This run uses the IHP SG13G2 PDK with a modified .lib file. The gates' delay, capacitance and power values were changed, so the results differ from those of the original IHP SG13G2. The other PDK files (.lef, .gds, wire RC) are unchanged.

`src/rtl/signal_control_sched.sv`:
```
// signal_control_sched: event scheduler for the signal-control path.
// Each asynchronous `signal` bit passes through a two-flop synchroniser.
// Edges on the synchronised bits are latched as pending events.
// Pending events are granted one at a time, round-robin, to the `control`
// channel using a valid/ready handshake. Every accepted grant is followed
// by a programmable holdoff gap of GAP cycles.
// Optional build macro: SIGNAL_SCHED_BOTH_EDGE_EN. When it is defined, both
// rising and falling edges generate events. By default only rising edges do.
module signal_control_sched #(
    parameter int N   = 4,
    parameter int IDW = 2,
    parameter int GAP = 3
) (
    input  logic           clk,
    input  logic           rst,
    input  logic [N-1:0]   signal,
    input  logic           ready,
    output logic           control,
    output logic [IDW-1:0] control_id,
    output logic [N-1:0]   pending,
    output logic [N-1:0]   overflow
);

    localparam int unsigned NU = N;

    typedef enum logic [1:0] {
        ST_IDLE  = 2'd0,
        ST_GRANT = 2'd1,
        ST_GAP   = 2'd2
    } state_t;

    state_t         state_q,      state_d;
    logic [N-1:0]   sync1_q,      sync1_d;
    logic [N-1:0]   sync2_q,      sync2_d;
    logic [N-1:0]   prev_q,       prev_d;
    logic [N-1:0]   pending_q,    pending_d;
    logic [N-1:0]   overflow_q,   overflow_d;
    logic           control_q,    control_d;
    logic [IDW-1:0] control_id_q, control_id_d;
    logic [IDW-1:0] ptr_q,        ptr_d;
    logic [7:0]     gap_cnt_q,    gap_cnt_d;

    logic [N-1:0]   ev;
    logic [N-1:0]   acc_vec;
    logic           accept;
    logic           sel_found;
    logic [IDW-1:0] sel_id;

    // Synchroniser chain, plus the previous synchronised value used for edge detection
    always_comb begin
        sync1_d = signal;
        sync2_d = sync1_q;
        prev_d  = sync2_q;
    end

    // Event detection on the synchronised inputs
    always_comb begin
`ifdef SIGNAL_SCHED_BOTH_EDGE_EN
        ev = sync2_q ^ prev_q;
`else
        ev = sync2_q & ~prev_q;
`endif
    end

    // Pending/overflow bookkeeping.
    // An event coinciding with an accept on the same bit re-arms that bit
    // without flagging an overflow.
    always_comb begin
        accept  = control_q & ready;
        acc_vec = '0;
        if (accept) begin
            acc_vec[control_id_q] = 1'b1;
        end
        pending_d  = ev | (pending_q & ~acc_vec);
        overflow_d = overflow_q | (ev & pending_q & ~acc_vec);
    end

    // Round-robin pick: the first pending bit found scanning upward from ptr, wrapping at N
    always_comb begin
        int unsigned idx;
        sel_found = 1'b0;
        sel_id    = '0;
        idx       = 0;
        for (int unsigned k = 0; k < NU; k++) begin
            idx = (32'(ptr_q) + k) % NU;
            if (!sel_found && pending_q[idx]) begin
                sel_found = 1'b1;
                sel_id    = IDW'(idx);
            end
        end
    end

    // Grant FSM: next-state and registered grant outputs
    always_comb begin
        state_d      = state_q;
        control_d    = control_q;
        control_id_d = control_id_q;
        ptr_d        = ptr_q;
        gap_cnt_d    = gap_cnt_q;
        unique case (state_q)
            ST_IDLE: begin
                if (sel_found) begin
                    control_d    = 1'b1;
                    control_id_d = sel_id;
                    state_d      = ST_GRANT;
                end
            end
            ST_GRANT: begin
                if (ready) begin
                    control_d = 1'b0;
                    ptr_d     = (control_id_q == IDW'(N - 1)) ? '0 : control_id_q + 1'b1;
                    if (GAP == 0) begin
                        state_d = ST_IDLE;
                    end else begin
                        gap_cnt_d = 8'(GAP);
                        state_d   = ST_GAP;
                    end
                end
            end
            ST_GAP: begin
                gap_cnt_d = gap_cnt_q - 8'd1;
                if (gap_cnt_q <= 8'd1) begin
                    state_d = ST_IDLE;
                end
            end
            default: begin
                state_d   = ST_IDLE;
                control_d = 1'b0;
            end
        endcase
    end

    // State register with synchronous reset
    always_ff @(posedge clk) begin
        if (rst) begin
            state_q      <= ST_IDLE;
            sync1_q      <= '0;
            sync2_q      <= '0;
            prev_q       <= '0;
            pending_q    <= '0;
            overflow_q   <= '0;
            control_q    <= 1'b0;
            control_id_q <= '0;
            ptr_q        <= '0;
            gap_cnt_q    <= '0;
        end else begin
            state_q      <= state_d;
            sync1_q      <= sync1_d;
            sync2_q      <= sync2_d;
            prev_q       <= prev_d;
            pending_q    <= pending_d;
            overflow_q   <= overflow_d;
            control_q    <= control_d;
            control_id_q <= control_id_d;
            ptr_q        <= ptr_d;
            gap_cnt_q    <= gap_cnt_d;
        end
    end

    assign control    = control_q;
    assign control_id = control_id_q;
    assign pending    = pending_q;
    assign overflow   = overflow_q;

endmodule

```
`config.mk`:
```
export PLATFORM = ihp-sg13g2
export DESIGN_NAME = signal_control_sched
export DESIGN_NICKNAME = d
export VERILOG_FILES = /design/src/rtl/signal_control_sched.sv
export SDC_FILE = /design/constraint.sdc
export NUM_CORES = 1
export LEC_CHECK = 0
export BUFFER_PORTS_ARGS = -buffer_cell sg13g2_buf_4
export CAP_MARGIN = 40
export CORE_MARGIN = 22
export CORE_UTILIZATION = 52
export DETAILED_ROUTE_END_ITERATION = 6
export LIB_FILES = /design/modified/sg13g2_stdcell_typ_1p20V_25C.lib
export PLACE_DENSITY = 0.76
export SETUP_SLACK_MARGIN = 0.5
export SKIP_CTS_REPAIR_TIMING = 1
export SLEW_MARGIN = 0
export SYNTH_ARGS = -nofsm -noshare
export SYNTH_HDL_FRONTEND = slang
export SYNTH_SLANG_ARGS = --single-unit
```
`constraint.sdc`:
```
create_clock -name clk -period 1.2 [get_ports clk]
set_input_delay 0.06 -clock clk [delete_from_list [all_inputs] [get_ports clk]]
set_output_delay 0.06 -clock clk [all_outputs]
set_load 0.03 [all_outputs]
```
`ihp-sg13g2_excerpts/config.mk`:
```
# Excerpt of ihp-sg13g2/config.mk
# A value set with ?= is a default, which the design's own settings replace.
export DONT_USE_CELLS += \
sg13g2_lgcp_1 \
sg13g2_sighold \
sg13g2_slgcp_1 \
sg13g2_dfrbp_2
export MIN_ROUTING_LAYER    ?= Metal2
export MAX_ROUTING_LAYER    ?= Metal5
```
`ihp-sg13g2_excerpts/tech.lef`:
```
# Excerpt of ihp-sg13g2/lef/sg13g2_tech.lef
LAYER Metal1
  TYPE ROUTING ;
  DIRECTION HORIZONTAL ;
  PITCH 0.42 ;
  WIDTH 0.16 ;
END Metal1
LAYER Metal2
  TYPE ROUTING ;
  DIRECTION VERTICAL ;
  PITCH 0.48 ;
  WIDTH 0.20 ;
END Metal2
LAYER Metal3
  TYPE ROUTING ;
  DIRECTION HORIZONTAL ;
  PITCH 0.42 ;
  WIDTH 0.20 ;
END Metal3
LAYER Metal4
  TYPE ROUTING ;
  DIRECTION VERTICAL ;
  PITCH 0.48 ;
  WIDTH 0.20 ;
END Metal4
LAYER Metal5
  TYPE ROUTING ;
  DIRECTION HORIZONTAL ;
  PITCH 0.42 ;
  WIDTH 0.20 ;
END Metal5
# Excerpt of ihp-sg13g2/lef/sg13g2_stdcell.lef
SITE CoreSite
  CLASS CORE ;
  SIZE 0.48 BY 3.78 ;
END CoreSite
```
`ihp-sg13g2_excerpts/setRC.tcl`:
```
# Excerpt of ihp-sg13g2/setRC.tcl
# Resistance in kohm and capacitance in pF, per um of wire. Final timing uses extracted values instead.
set_layer_rc -layer Metal2 -resistance 2.53519E-03 -capacitance 1.69121E-04
set_layer_rc -layer Metal3 -resistance 1.54329E-03 -capacitance 1.82832E-04
set_layer_rc -layer Metal4 -resistance 6.31424E-04 -capacitance 1.66454E-04
set_layer_rc -layer Metal5 -resistance 6.84051E-04 -capacitance 8.57431E-05
set_wire_rc -signal -resistance 2.07259E-03 -capacitance 1.73072E-04
set_wire_rc -clock -resistance 2.48603E-03 -capacitance 1.44812E-04
```
`ihp-sg13g2_excerpts/modified/cells.lib`:
```
/* Modified .lib (not the original IHP SG13G2 values) */
/* Excerpt of the modified library that the flow read. It holds, for a selection of cell families,
   the type with the most instances after synthesis. It also covers part of the worst setup path
   after synthesis. Delay tables are given for some arcs of that path, cut to the rows and columns
   near its slews and loads. Where several tables fit an arc's edges, the slowest sets its delay;
   tables that set no delay on this path are left out. The other tables are samples, cut to their
   first index points. Other cells, attributes and tables are omitted. */
/* /design/modified/sg13g2_stdcell_typ_1p20V_25C.lib (modified) */
library (sg13g2_stdcell_typ_1p20V_25C) {
  delay_model : table_lookup;
  capacitive_load_unit (1,pf);
  leakage_power_unit : "1pW";
  time_unit : "1ns";
  voltage_unit : "1V";
  input_threshold_pct_fall : 50;
  input_threshold_pct_rise : 50;
  nom_voltage : 1.2;
  output_threshold_pct_fall : 50;
  output_threshold_pct_rise : 50;
  slew_lower_threshold_pct_fall : 20;
  slew_lower_threshold_pct_rise : 20;
  slew_upper_threshold_pct_fall : 80;
  slew_upper_threshold_pct_rise : 80;
  power_lut_template (POWER_7x7ds1) {
    variable_1 : input_transition_time;
    variable_2 : total_output_net_capacitance;
  }
  lu_table_template (TIMING_DELAY_7x7ds1) {
    variable_1 : input_net_transition;
    variable_2 : total_output_net_capacitance;
  }
  power_lut_template (passive_POWER_7x1ds1) {
    variable_1 : input_transition_time;
  }
  cell (sg13g2_a21oi_1) {
    area : 9.072;
    cell_leakage_power : 295.351;
    pin (Y) {
      direction : "output";
      function : "!((A1*A2)+B1)";
      internal_power () {
        related_pin : "B1";
        rise_power (POWER_7x7ds1) {
          index_1 ("0.0186, 0.0966");
          index_2 ("0.001, 0.0234");
          values ( \
            "0.00185202, 0.00222153", \
            "0.00180293, 0.00201601" \
          );
        }
      }
    }
    pin (A1) {
      direction : "input";
      capacitance : 0.00385782;
      rise_capacitance : 0.00382198;
      fall_capacitance : 0.00389366;
    }
    pin (A2) {
      direction : "input";
      capacitance : 0.00390335;
      rise_capacitance : 0.00396265;
      fall_capacitance : 0.00384404;
    }
    pin (B1) {
      direction : "input";
      capacitance : 0.00368421;
      rise_capacitance : 0.00377446;
      fall_capacitance : 0.00359397;
    }
  }
  cell (sg13g2_a221oi_1) {
    area : 14.5152;
    pin (Y) {
      direction : "output";
      function : "!((A1*A2)+(B1*B2)+C1)";
      timing () {
        related_pin : "B1";
        timing_sense : negative_unate;
        timing_type : combinational;
        when : "(A1 * !A2 * B2 * !C1)";
        cell_rise (TIMING_DELAY_7x7ds1) {
          index_1 ("0.0966, 0.174, 0.3294");
          index_2 ("0.001, 0.0234");
          values ( \
            "0.223452, 0.596489", \
            "0.259102, 0.644008", \
            "0.310987, 0.736172" \
          );
        }
        cell_fall (TIMING_DELAY_7x7ds1) {
          index_1 ("0.0966, 0.174, 0.3294");
          index_2 ("0.001, 0.0234");
          values ( \
            "0.14134, 0.334647", \
            "0.178077, 0.403003", \
            "0.229246, 0.511899" \
          );
        }
      }
    }
    pin (A1) {
      direction : "input";
      capacitance : 0.00379718;
      rise_capacitance : 0.0037648;
      fall_capacitance : 0.00382957;
    }
    pin (A2) {
      direction : "input";
      capacitance : 0.00384316;
      rise_capacitance : 0.00390497;
      fall_capacitance : 0.00378136;
    }
    pin (B1) {
      direction : "input";
      capacitance : 0.0037434;
      rise_capacitance : 0.00373275;
      fall_capacitance : 0.00375405;
    }
    pin (B2) {
      direction : "input";
      capacitance : 0.00386636;
      rise_capacitance : 0.00394912;
      fall_capacitance : 0.0037836;
    }
    pin (C1) {
      direction : "input";
      capacitance : 0.00365555;
      rise_capacitance : 0.00375471;
      fall_capacitance : 0.00355639;
    }
  }
  cell (sg13g2_and2_1) {
    area : 9.072;
    cell_leakage_power : 265.587;
    pin (X) {
      direction : "output";
      function : "(A*B)";
      timing () {
        related_pin : "A";
        timing_sense : positive_unate;
        timing_type : combinational;
        cell_rise (TIMING_DELAY_7x7ds1) {
          index_1 ("0.0186, 0.0966, 0.174");
          index_2 ("0.001, 0.0234, 0.039");
          values ( \
            "0.0742532, 0.151292, 0.200239", \
            "0.110306, 0.188434, 0.237297", \
            "0.133964, 0.213018, 0.262134" \
          );
        }
      }
    }
    pin (A) {
      direction : "input";
      capacitance : 0.0031782;
      rise_capacitance : 0.00318046;
      fall_capacitance : 0.00317593;
    }
    pin (B) {
      direction : "input";
      capacitance : 0.00317015;
      rise_capacitance : 0.00323687;
      fall_capacitance : 0.00310343;
    }
  }
  cell (sg13g2_buf_8) {
    area : 23.5872;
    cell_leakage_power : 1039.04;
    pin (X) {
      direction : "output";
      function : "A";
      timing () {
        related_pin : "A";
        timing_sense : positive_unate;
        timing_type : combinational;
        cell_rise (TIMING_DELAY_7x7ds1) {
          index_1 ("0.174, 0.3294");
          index_2 ("0.001, 0.1872, 0.312");
          values ( \
            "0.218811, 0.359374, 0.440078", \
            "0.284611, 0.433431, 0.513482" \
          );
        }
      }
    }
    pin (A) {
      direction : "input";
      capacitance : 0.00856578;
      rise_capacitance : 0.00870885;
      fall_capacitance : 0.00842272;
    }
  }
  cell (sg13g2_dfrbpq_1) {
    area : 48.9888;
    cell_leakage_power : 638.145;
    pin (Q) {
      direction : "output";
      function : "IQ";
      timing () {
        related_pin : "CLK";
        timing_sense : non_unate;
        timing_type : rising_edge;
        cell_rise (TIMING_DELAY_7x7ds1) {
          index_1 ("0.0186, 0.0966");
          index_2 ("0.001, 0.0234, 0.039, 0.0648");
          values ( \
            "0.192264, 0.272514, 0.325793, 0.414193", \
            "0.238476, 0.319433, 0.372855, 0.460815" \
          );
        }
      }
    }
    pin (CLK) {
      direction : "input";
      capacitance : 0.00299125;
      rise_capacitance : 0.0032069;
      fall_capacitance : 0.00273967;
      internal_power () {
        rise_power (passive_POWER_7x1ds1) {
          index_1 ("0.0186, 0.0966");
          values ( \
            "0.00718042, 0.00692933" \
          );
        }
      }
    }
    pin (D) {
      direction : "input";
      capacitance : 0.00153319;
      rise_capacitance : 0.00152229;
      fall_capacitance : 0.0015441;
    }
    pin (RESET_B) {
      direction : "input";
      capacitance : 0.00549359;
      rise_capacitance : 0.00550432;
      fall_capacitance : 0.00548465;
    }
    ff (IQ,IQN) {
      clear : "RESET_B'";
      clocked_on : "CLK";
      next_state : "D";
    }
  }
  cell (sg13g2_inv_1) {
    area : 5.4432;
    cell_leakage_power : 80.6441;
    pin (Y) {
      direction : "output";
      function : "!(A)";
      timing () {
        related_pin : "A";
        timing_sense : negative_unate;
        timing_type : combinational;
        cell_fall (TIMING_DELAY_7x7ds1) {
          index_1 ("0.0186, 0.0966");
          index_2 ("0.001, 0.0234, 0.039");
          values ( \
            "0.0290303, 0.105336, 0.155648", \
            "0.0579389, 0.172061, 0.227004" \
          );
        }
      }
    }
    pin (A) {
      direction : "input";
      capacitance : 0.00361299;
      rise_capacitance : 0.00367819;
      fall_capacitance : 0.00354779;
    }
  }
  cell (sg13g2_mux2_1) {
    area : 18.144;
    cell_leakage_power : 379.362;
    pin (X) {
      direction : "output";
      function : "(!S*A0)+(S*A1)";
      timing () {
        related_pin : "A0";
        timing_sense : positive_unate;
        timing_type : combinational;
        cell_rise (TIMING_DELAY_7x7ds1) {
          index_1 ("0.0186, 0.0966, 0.174");
          index_2 ("0.001, 0.0234");
          values ( \
            "0.099536, 0.188509", \
            "0.144279, 0.233672", \
            "0.174726, 0.265244" \
          );
        }
      }
    }
    pin (A0) {
      direction : "input";
      capacitance : 0.00428205;
      rise_capacitance : 0.00434744;
      fall_capacitance : 0.00421664;
    }
    pin (A1) {
      direction : "input";
      capacitance : 0.0044423;
      rise_capacitance : 0.00450743;
      fall_capacitance : 0.00437717;
    }
    pin (S) {
      direction : "input";
      capacitance : 0.00777748;
      rise_capacitance : 0.00784875;
      fall_capacitance : 0.00770621;
    }
  }
  cell (sg13g2_nand2b_1) {
    area : 9.072;
    cell_leakage_power : 318.973;
    pin (Y) {
      direction : "output";
      function : "!(!A_N*B)";
      timing () {
        related_pin : "A_N";
        timing_sense : positive_unate;
        timing_type : combinational;
        cell_rise (TIMING_DELAY_7x7ds1) {
          index_1 ("0.0186, 0.0966");
          index_2 ("0.001, 0.0234, 0.039");
          values ( \
            "0.0630288, 0.142251, 0.194912", \
            "0.103384, 0.183297, 0.236184" \
          );
        }
      }
    }
    pin (A_N) {
      direction : "input";
      capacitance : 0.00262335;
      rise_capacitance : 0.00265836;
      fall_capacitance : 0.00258834;
    }
    pin (B) {
      direction : "input";
      capacitance : 0.00353968;
      rise_capacitance : 0.00367814;
      fall_capacitance : 0.00340124;
    }
  }
  cell (sg13g2_nor2_1) {
    area : 7.2576;
    cell_leakage_power : 101.996;
    pin (Y) {
      direction : "output";
      function : "!(A+B)";
      internal_power () {
        related_pin : "B";
        rise_power (POWER_7x7ds1) {
          index_1 ("0.0186, 0.0966");
          index_2 ("0.001, 0.0234");
          values ( \
            "0.00120234, 0.00142722", \
            "0.00115744, 0.00129088" \
          );
        }
      }
    }
    pin (A) {
      direction : "input";
      capacitance : 0.00468265;
      rise_capacitance : 0.00463876;
      fall_capacitance : 0.00472654;
    }
    pin (B) {
      direction : "input";
      capacitance : 0.00449535;
      rise_capacitance : 0.00460887;
      fall_capacitance : 0.00438182;
    }
  }
  cell (sg13g2_nor3_1) {
    area : 9.072;
    pin (Y) {
      direction : "output";
      function : "!(A+B+C)";
      timing () {
        related_pin : "B";
        timing_sense : negative_unate;
        timing_type : combinational;
        cell_rise (TIMING_DELAY_7x7ds1) {
          index_1 ("0.0186, 0.0966");
          index_2 ("0.001, 0.0234, 0.039");
          values ( \
            "0.0820281, 0.31069, 0.467968", \
            "0.110955, 0.343728, 0.50143" \
          );
        }
      }
    }
    pin (A) {
      direction : "input";
      capacitance : 0.00463691;
      rise_capacitance : 0.004574;
      fall_capacitance : 0.0046998;
    }
    pin (B) {
      direction : "input";
      capacitance : 0.00465428;
      rise_capacitance : 0.00463948;
      fall_capacitance : 0.0046691;
    }
    pin (C) {
      direction : "input";
      capacitance : 0.00446409;
      rise_capacitance : 0.00458332;
      fall_capacitance : 0.00434486;
    }
  }
  cell (sg13g2_o21ai_1) {
    area : 9.072;
    cell_leakage_power : 269.743;
    pin (Y) {
      direction : "output";
      function : "!((A1+A2)*B1)";
      timing () {
        related_pin : "A1";
        timing_sense : negative_unate;
        timing_type : combinational;
        cell_rise (TIMING_DELAY_7x7ds1) {
          index_1 ("0.0186, 0.0966, 0.174");
          index_2 ("0.001, 0.0234");
          values ( \
            "0.12232, 0.409237", \
            "0.174487, 0.468539", \
            "0.208408, 0.51929" \
          );
        }
      }
    }
    pin (A1) {
      direction : "input";
      capacitance : 0.00414701;
      rise_capacitance : 0.00426094;
      fall_capacitance : 0.00403307;
    }
    pin (A2) {
      direction : "input";
      capacitance : 0.00410894;
      rise_capacitance : 0.00433887;
      fall_capacitance : 0.003879;
    }
    pin (B1) {
      direction : "input";
      capacitance : 0.00394784;
      rise_capacitance : 0.00405853;
      fall_capacitance : 0.00383716;
    }
  }
  cell (sg13g2_or3_1) {
    area : 12.7008;
    cell_leakage_power : 196.296;
    pin (X) {
      direction : "output";
      function : "(A+B+C)";
      timing () {
        related_pin : "A";
        timing_sense : positive_unate;
        timing_type : combinational;
        cell_rise (TIMING_DELAY_7x7ds1) {
          index_1 ("0.0186, 0.0966, 0.174");
          index_2 ("0.001, 0.0234");
          values ( \
            "0.0671387, 0.137485", \
            "0.10966, 0.180416", \
            "0.138569, 0.210461" \
          );
        }
      }
    }
    pin (A) {
      direction : "input";
      capacitance : 0.0031909;
      rise_capacitance : 0.00320392;
      fall_capacitance : 0.0031779;
    }
    pin (B) {
      direction : "input";
      capacitance : 0.00310898;
      rise_capacitance : 0.00315419;
      fall_capacitance : 0.00306378;
    }
    pin (C) {
      direction : "input";
      capacitance : 0.00295579;
      rise_capacitance : 0.00307425;
      fall_capacitance : 0.00283734;
    }
  }
  cell (sg13g2_tiehi) {
    area : 7.2576;
    cell_leakage_power : 118.455;
    pin (L_HI) {
      direction : "output";
      function : "1";
    }
  }
  cell (sg13g2_xnor2_1) {
    area : 14.5152;
    cell_leakage_power : 331.104;
    pin (Y) {
      direction : "output";
      function : "!(A^B)";
      timing () {
        related_pin : "A";
        timing_sense : non_unate;
        timing_type : combinational;
        cell_rise (TIMING_DELAY_7x7ds1) {
          index_1 ("0.0186, 0.0966, 0.174");
          index_2 ("0.001, 0.0234, 0.039");
          values ( \
            "0.0854019, 0.292672, 0.433865", \
            "0.128642, 0.343175, 0.48494", \
            "0.155504, 0.386796, 0.529786" \
          );
        }
      }
    }
    pin (A) {
      direction : "input";
      capacitance : 0.00798294;
      rise_capacitance : 0.00803007;
      fall_capacitance : 0.00793581;
    }
    pin (B) {
      direction : "input";
      capacitance : 0.0072254;
      rise_capacitance : 0.00725565;
      fall_capacitance : 0.00719515;
    }
  }
}
```
Results with the modified .lib:
# Word-level counts from Yosys, hierarchy flattened
# Index checks and enable logic that the tools add are counted.
# totals
regBits	35
in_bits	7
out_inout_bits	11
elab_cells	81
# classes
add_sub_neg	5
magnitude_cmp	7
n_eq_ne	6
n_mux	29
bitwise	10
reduce_logical	14
# ops
cell	n
4-bit bitwise AND	4
2-bit 2-to-1 mux	8
8-bit case mux with 2 select lines	1
2-bit by 3-bit less-than comparator with 1-bit output, second input constant	5
1-bit 2-to-1 mux	11
1-bit binary-select mux with 2-bit select	4
8-bit by 1-bit <= comparator with 1-bit output, second input constant	1
8-bit 2-to-1 mux	1
4-bit inverter	2
4-bit OR	2
8-bit by 1-bit subtractor with 8-bit output, second input constant	1
2-bit inequality test, second input constant	3
2-bit case mux with 3 select lines	1
2-bit AND reduction	3
3-bit AND reduction	2
2-bit by 1-bit adder with 2-bit output, second input constant	2
2-bit adder, second input constant	2
2-bit == test, second input constant	2
1-bit logical AND	4
4-bit 2-to-1 mux	1
1-bit zero test	3
1-bit case mux with 3 select lines	1
1-bit demux with 2-bit select	1
2-bit by 1-bit == test with 1-bit output, second input constant	1
other kinds (5)	5

# Longest topological paths before layout
# depth
word_depth	14
ltp_mapped	6
ltp_nobuf	4

# Least setup slack after synthesis
# No wires, ideal clock.
# synth_timing
path_kind	reg-to-reg
startpoint	reg pending_q[2], in the netlist pending[2]
endpoint	reg control_id_q[1], in the netlist control_id[1]
arrival_ns	1.254
required_ns	1.000
setup_slack_ns	-0.255
stages_incl_launch_ff	6
n_path_buf	1
synth_period_minus_slack_ns	1.455
path_cell_list	dfrbpq_1 > buf_8 > inv_1 > nor3_1 > a221oi_1 > a221oi_1
# synth_via
elab_chain_len	13
elab_cells_between_ends	23
# synth_rtl
item	line	source
from (decl)	36	logic [N-1:0] pending_q, pending_d;
from (signal assigned)	151	pending_q <= pending_d;
1-bit binary-select mux with 2-bit select	86	if (!sel_found && pending_q[idx]) begin
1-bit 2-to-1 mux (not written as such)	86	
1-bit 2-to-1 mux	86	
1-bit zero test	86	
1-bit logical AND	86	
1-bit 2-to-1 mux	86	
1-bit zero test	86	
1-bit logical AND	86	
1-bit 2-to-1 mux	86	
1-bit zero test	86	
1-bit logical AND	86	
1-bit 2-to-1 mux	86	
2-bit AND reduction (no source line)	-	
to (signal assigned)	154	control_id_q <= control_id_d;
to (decl)	39	logic [IDW-1:0] control_id_q, control_id_d;
# Several ways; a longest one is shown, not always the timed one. The select of a mux whose other input is x is not followed.
# A chain may end at the register's enable or synchronous reset.

# Worst setup path after layout
# layout_timing
startpoint	reg pending_q[1], in the netlist pending[1]
endpoint	reg control_id_q[1], in the netlist control_id[1]
# The elaborated chain is that of the path after synthesis.

# Use of the excerpt's cells after synthesis
# synth_cell_usage
lib_cell	n	area_um2
dfrbpq_1	35	1714.6
nor2_1	16	116.1
a21oi_1	15	136.1
inv_1	10	54.4
and2_1	8	72.6
o21ai_1	8	72.6
nand2b_1	7	63.5
nor3_1	5	45.4
buf_8	4	94.3
mux2_1	4	72.6
or3_1	4	50.8
a221oi_1	3	43.5
xnor2_1	1	14.5
tiehi	1	7.3
other types (17)	46	475.3
total	167	3033.6

# Cell delays on the worst setup path before layout
# No wires, ideal clock.
# synth_launch
path_kind	reg-to-reg
launch_clk_at_ns	0.0000
# synth_arcs
lib_cell	arc	edges	input_transition_ns	fanout	output_load_pF	cell_delay_ns	t_out_ns
dfrbpq_1	CLK -> Q	rise -> rise	0.0000	2	0.0387	0.3136	0.3136
buf_8	A -> X	rise -> rise	0.2022	8	0.0346	0.2564	0.5700
inv_1	A -> Y	rise -> fall	0.0717	1	0.0047	0.0654	0.6354
nor3_1	B -> Y	fall -> rise	0.0451	2	0.0068	0.1518	0.7873
a221oi_1	B1 -> Y	rise -> fall	0.1722	1	0.0038	0.2048	0.9920
a221oi_1	B1 -> Y	fall -> rise	0.1615	1	0.0015	0.2623	1.2543
# synth_capture
arrival_ns	1.2543
required_ns	0.9996
setup_slack_ns	-0.2548

Results with the modified .lib:
==> impl_metrics.json <==
{
  "clk_latency_ns": 0.46,
  "final-hold-violation-count": 7,
  "rows": 20,
  "htree_levels": 3,
  "max_cap_violations": 0,
  "yosysWarningCount": 1,
  "cts_tree": "done",
  "clk_pin_slew_worst_paths_ns": 0.09,
  "die-area_mm2": 0.0145,
  "numCtsBuffers": 9,
  "swShare_pct": 27.5,
  "p_switching_w": 0.000542,
  "p_int_w": 0.00143,
  "rsz0062_at_grt": "yes",
  "syn-cell-area_mm2": 0.00303,
  "synth_compound_area_share_pct": 9.09,
  "hp-class": "input port to flop",
  "status": "finished with violations",
  "crit_type": "flop to flop",
  "timing.hold.ws_ns": -0.181,
  "grt_pass1_wl_um": 7910,
  "layout_common_cells": "35 x tiehi, 31 x buf_1, 21 x dfrbpq_1, 21 x buf_8, 16 x buf_4",
  "setup_viol": 17,
  "max-slew-margin-rel_pct": 85.7,
  "clock_path_buffers": 2,
  "fmax_ghz": 0.672,
  "tns_ns": -1.17,
  "ys.flop_type": "dfrbpq_1",
  "cp-end-kind": "flop",
  "start_util_pct": 52.9,
  "antenna_cells": 0,
  "grt_start_max_net_pins": 9,
  "area_growth_pct": 41.5,
  "setup_slack_ns": -0.288,
  "synth.area.mux_share_pct": 2.39,
  "cp.arrival_ns": 1.72,
  "synthCells": 167,
  "ir_worst_vdd_uv": 3630,
  "critPathMaxFanout": 5,
  "avgViaCountPerCell": 5.34,
  "num_vias": 1426,
  "grt_pass1_vias": 1361,
  "required_ns": 1.43,
  "place_hpwl_um": 3680,
  "worst_setup_path_start_kind": "flop",
  "clock-root-buffer": "buf_4",
  "track_usage_pct": 5.01,
  "post_synth.cell_area_avg_um2": 18.2,
  "tightest_slew_ns": 0.358,
  "violations": "hold timing, setup timing",
  "layout.cells.non_filler": 267,
  "yosys_register_bits": 35,
  "drv_slew": 0,
  "layout_commonest_cell": "tiehi",
  "firstDrtPassIters": 4,
  "nNetsFinal": 269,
  "ys_seq_area_share_pct": 56.5,
  "power_density_mw_per_mm2": 458,
  "wire_per_inst_um": 20.1,
  "wl_metal2_um": 2990,
  "p_leak_nw": 233,
  "cts.sinks": 35,
  "drv_fanout": 0,
  "die_h_um": 120,
  "pwr-share-comb_pct": 17.8,
  "die_w_um": 120,
  "tap_cells": 0,
  "fin_area_mm2": 0.00429,
  "wl_metal3_um": 2090,
  "p_seq_share_pct": 56.7,
  "layout-drive-gt1-share_pct": 28.5,
  "dp_cells": 238,
  "antenna_found_initial": 0,
  "io_buffer_count": 17,
  "synth_xor_area_share_pct": 0.478,
  "drc_errors": 0,
  "coreArea_mm2": 0.00573,
  "io_pins": 18,
  "synth_comb_area_leader": "simple AND/OR/NAND/NOR gates",
  "wirelength_um": 5370,
  "yosys.area_share.simple_pct": 24.2,
  "clkPwrFrac_pct": 25.5,
  "grt_overflow": 0,
  "metal4_length_um": 285,
  "top_layer": "Metal4",
  "ys_types": 31,
  "place_area_mm2": 0.00370,
  "final.setup_skew_ns": 0.00887,
  "fin_crit_ns": 1.49,
  "finalCritPeriodShare_pct": 124,
  "gp_congestion": 0.490,
  "ant_nets": 0,
  "drt_iter0_markers": 106,
  "dp_worst_setup_slack_ns": -0.189
}
stage by stage:
step / total power (W) / util, %
2_1_floorplan: 0.00133 / -
3_3_place_gp: 0.00140 / 64.6
3_5_place_dp: 0.00141 / 64.6
4_1_cts: 0.00190 / 67.6
5_1_grt: 0.00206 / 74.9
6_report: 0.00197 / 74.9
metal layers:
metal	vias to the layer above	global-route usage, %
Metal5	-	0
Metal3	48	7.16
Metal1	754	-
Metal4	0	0
Metal2	624	13.8
kinds of logic (layout without fill, tap and decap cells):
group / count (synthesis) / in the layout
AO/OA/AOI/OAI: 28 / 28
XOR/XNOR: 1 / 1
buffers and inverters: 20 / 86
flip-flops: 35 / 35
multiplexers: 4 / 4
other: 1 / 35
AND/OR/NAND/NOR: 78 / 78
cell usage after synthesis (2+ instances only):
cell       n  area [µm²]
dfrbpq_1  35        1710
nor2_1    16         116
a21oi_1   15         136
nor2b_1   14         127
inv_1     10        54.4
and2_1     8        72.6
o21ai_1    8        72.6
nand2_1    7        50.8
nand2b_1   7        63.5
nor3_1     5        45.4
buf_8      4        94.3
mux2_1     4        72.6
nor4_1     4        43.5
or3_1      4        50.8
a221oi_1   3        43.5
buf_1      3        21.8
buf_4      3        43.5
nand3_1    2        18.1
nand3b_1   2        25.4
or2_1      2        18.1
flip-flops by register name, indices dropped and copies added (netlist names):
signal	count
prev_q	4
overflow	4
pending	4
state_q	2
prev_d	4
sync1_q	4
gap_cnt_q	8
control	1
ptr_q	2
control_id	2
power groups by stage:
stage | Clock [W] | Sequential [W] | Combinational [W]
global route | 0.000561 | 0.00112 | 0.000377
detailed placement | 0 | 0.00113 | 0.000276
floorplan | 0 | 0.00114 | 0.000184
CTS | 0.000516 | 0.00111 | 0.000278
global placement | 0 | 0.00113 | 0.000267
finish | 0.000501 | 0.00112 | 0.000351
critical path, stage by stage, from the launching register on:
cell      delay [ns]
dfrbpq_2        0.30
buf_1           0.21
nor3_2          0.15
a221oi_1        0.22
a221oi_1        0.38
worst paths after layout:
check,startpoint,end,slack [ns],cells after the start
setup / recovery,pending[1],control_id[1],-0.29,4
hold / removal,signal[0],sync1_q[0],-0.18,2
setup reg to reg,pending[1],control_id[1],-0.29,4
hold reg to reg,sync1_q[2],prev_d[2],0.34,1
cell type report:
class / instances / area (µm²)
Clock buffer: 11 / 145
Clock inverter: 5 / 27.2
Fill cell: 228 / 1440
Inverter: 10 / 56.2
Multi-Input combinational cell: 111 / 1200
Sequential cell: 35 / 1740
Tie cell: 35 / 254
Timing Repair Buffer: 60 / 871
No activity file was read; power rests on OpenSTA's default activity.
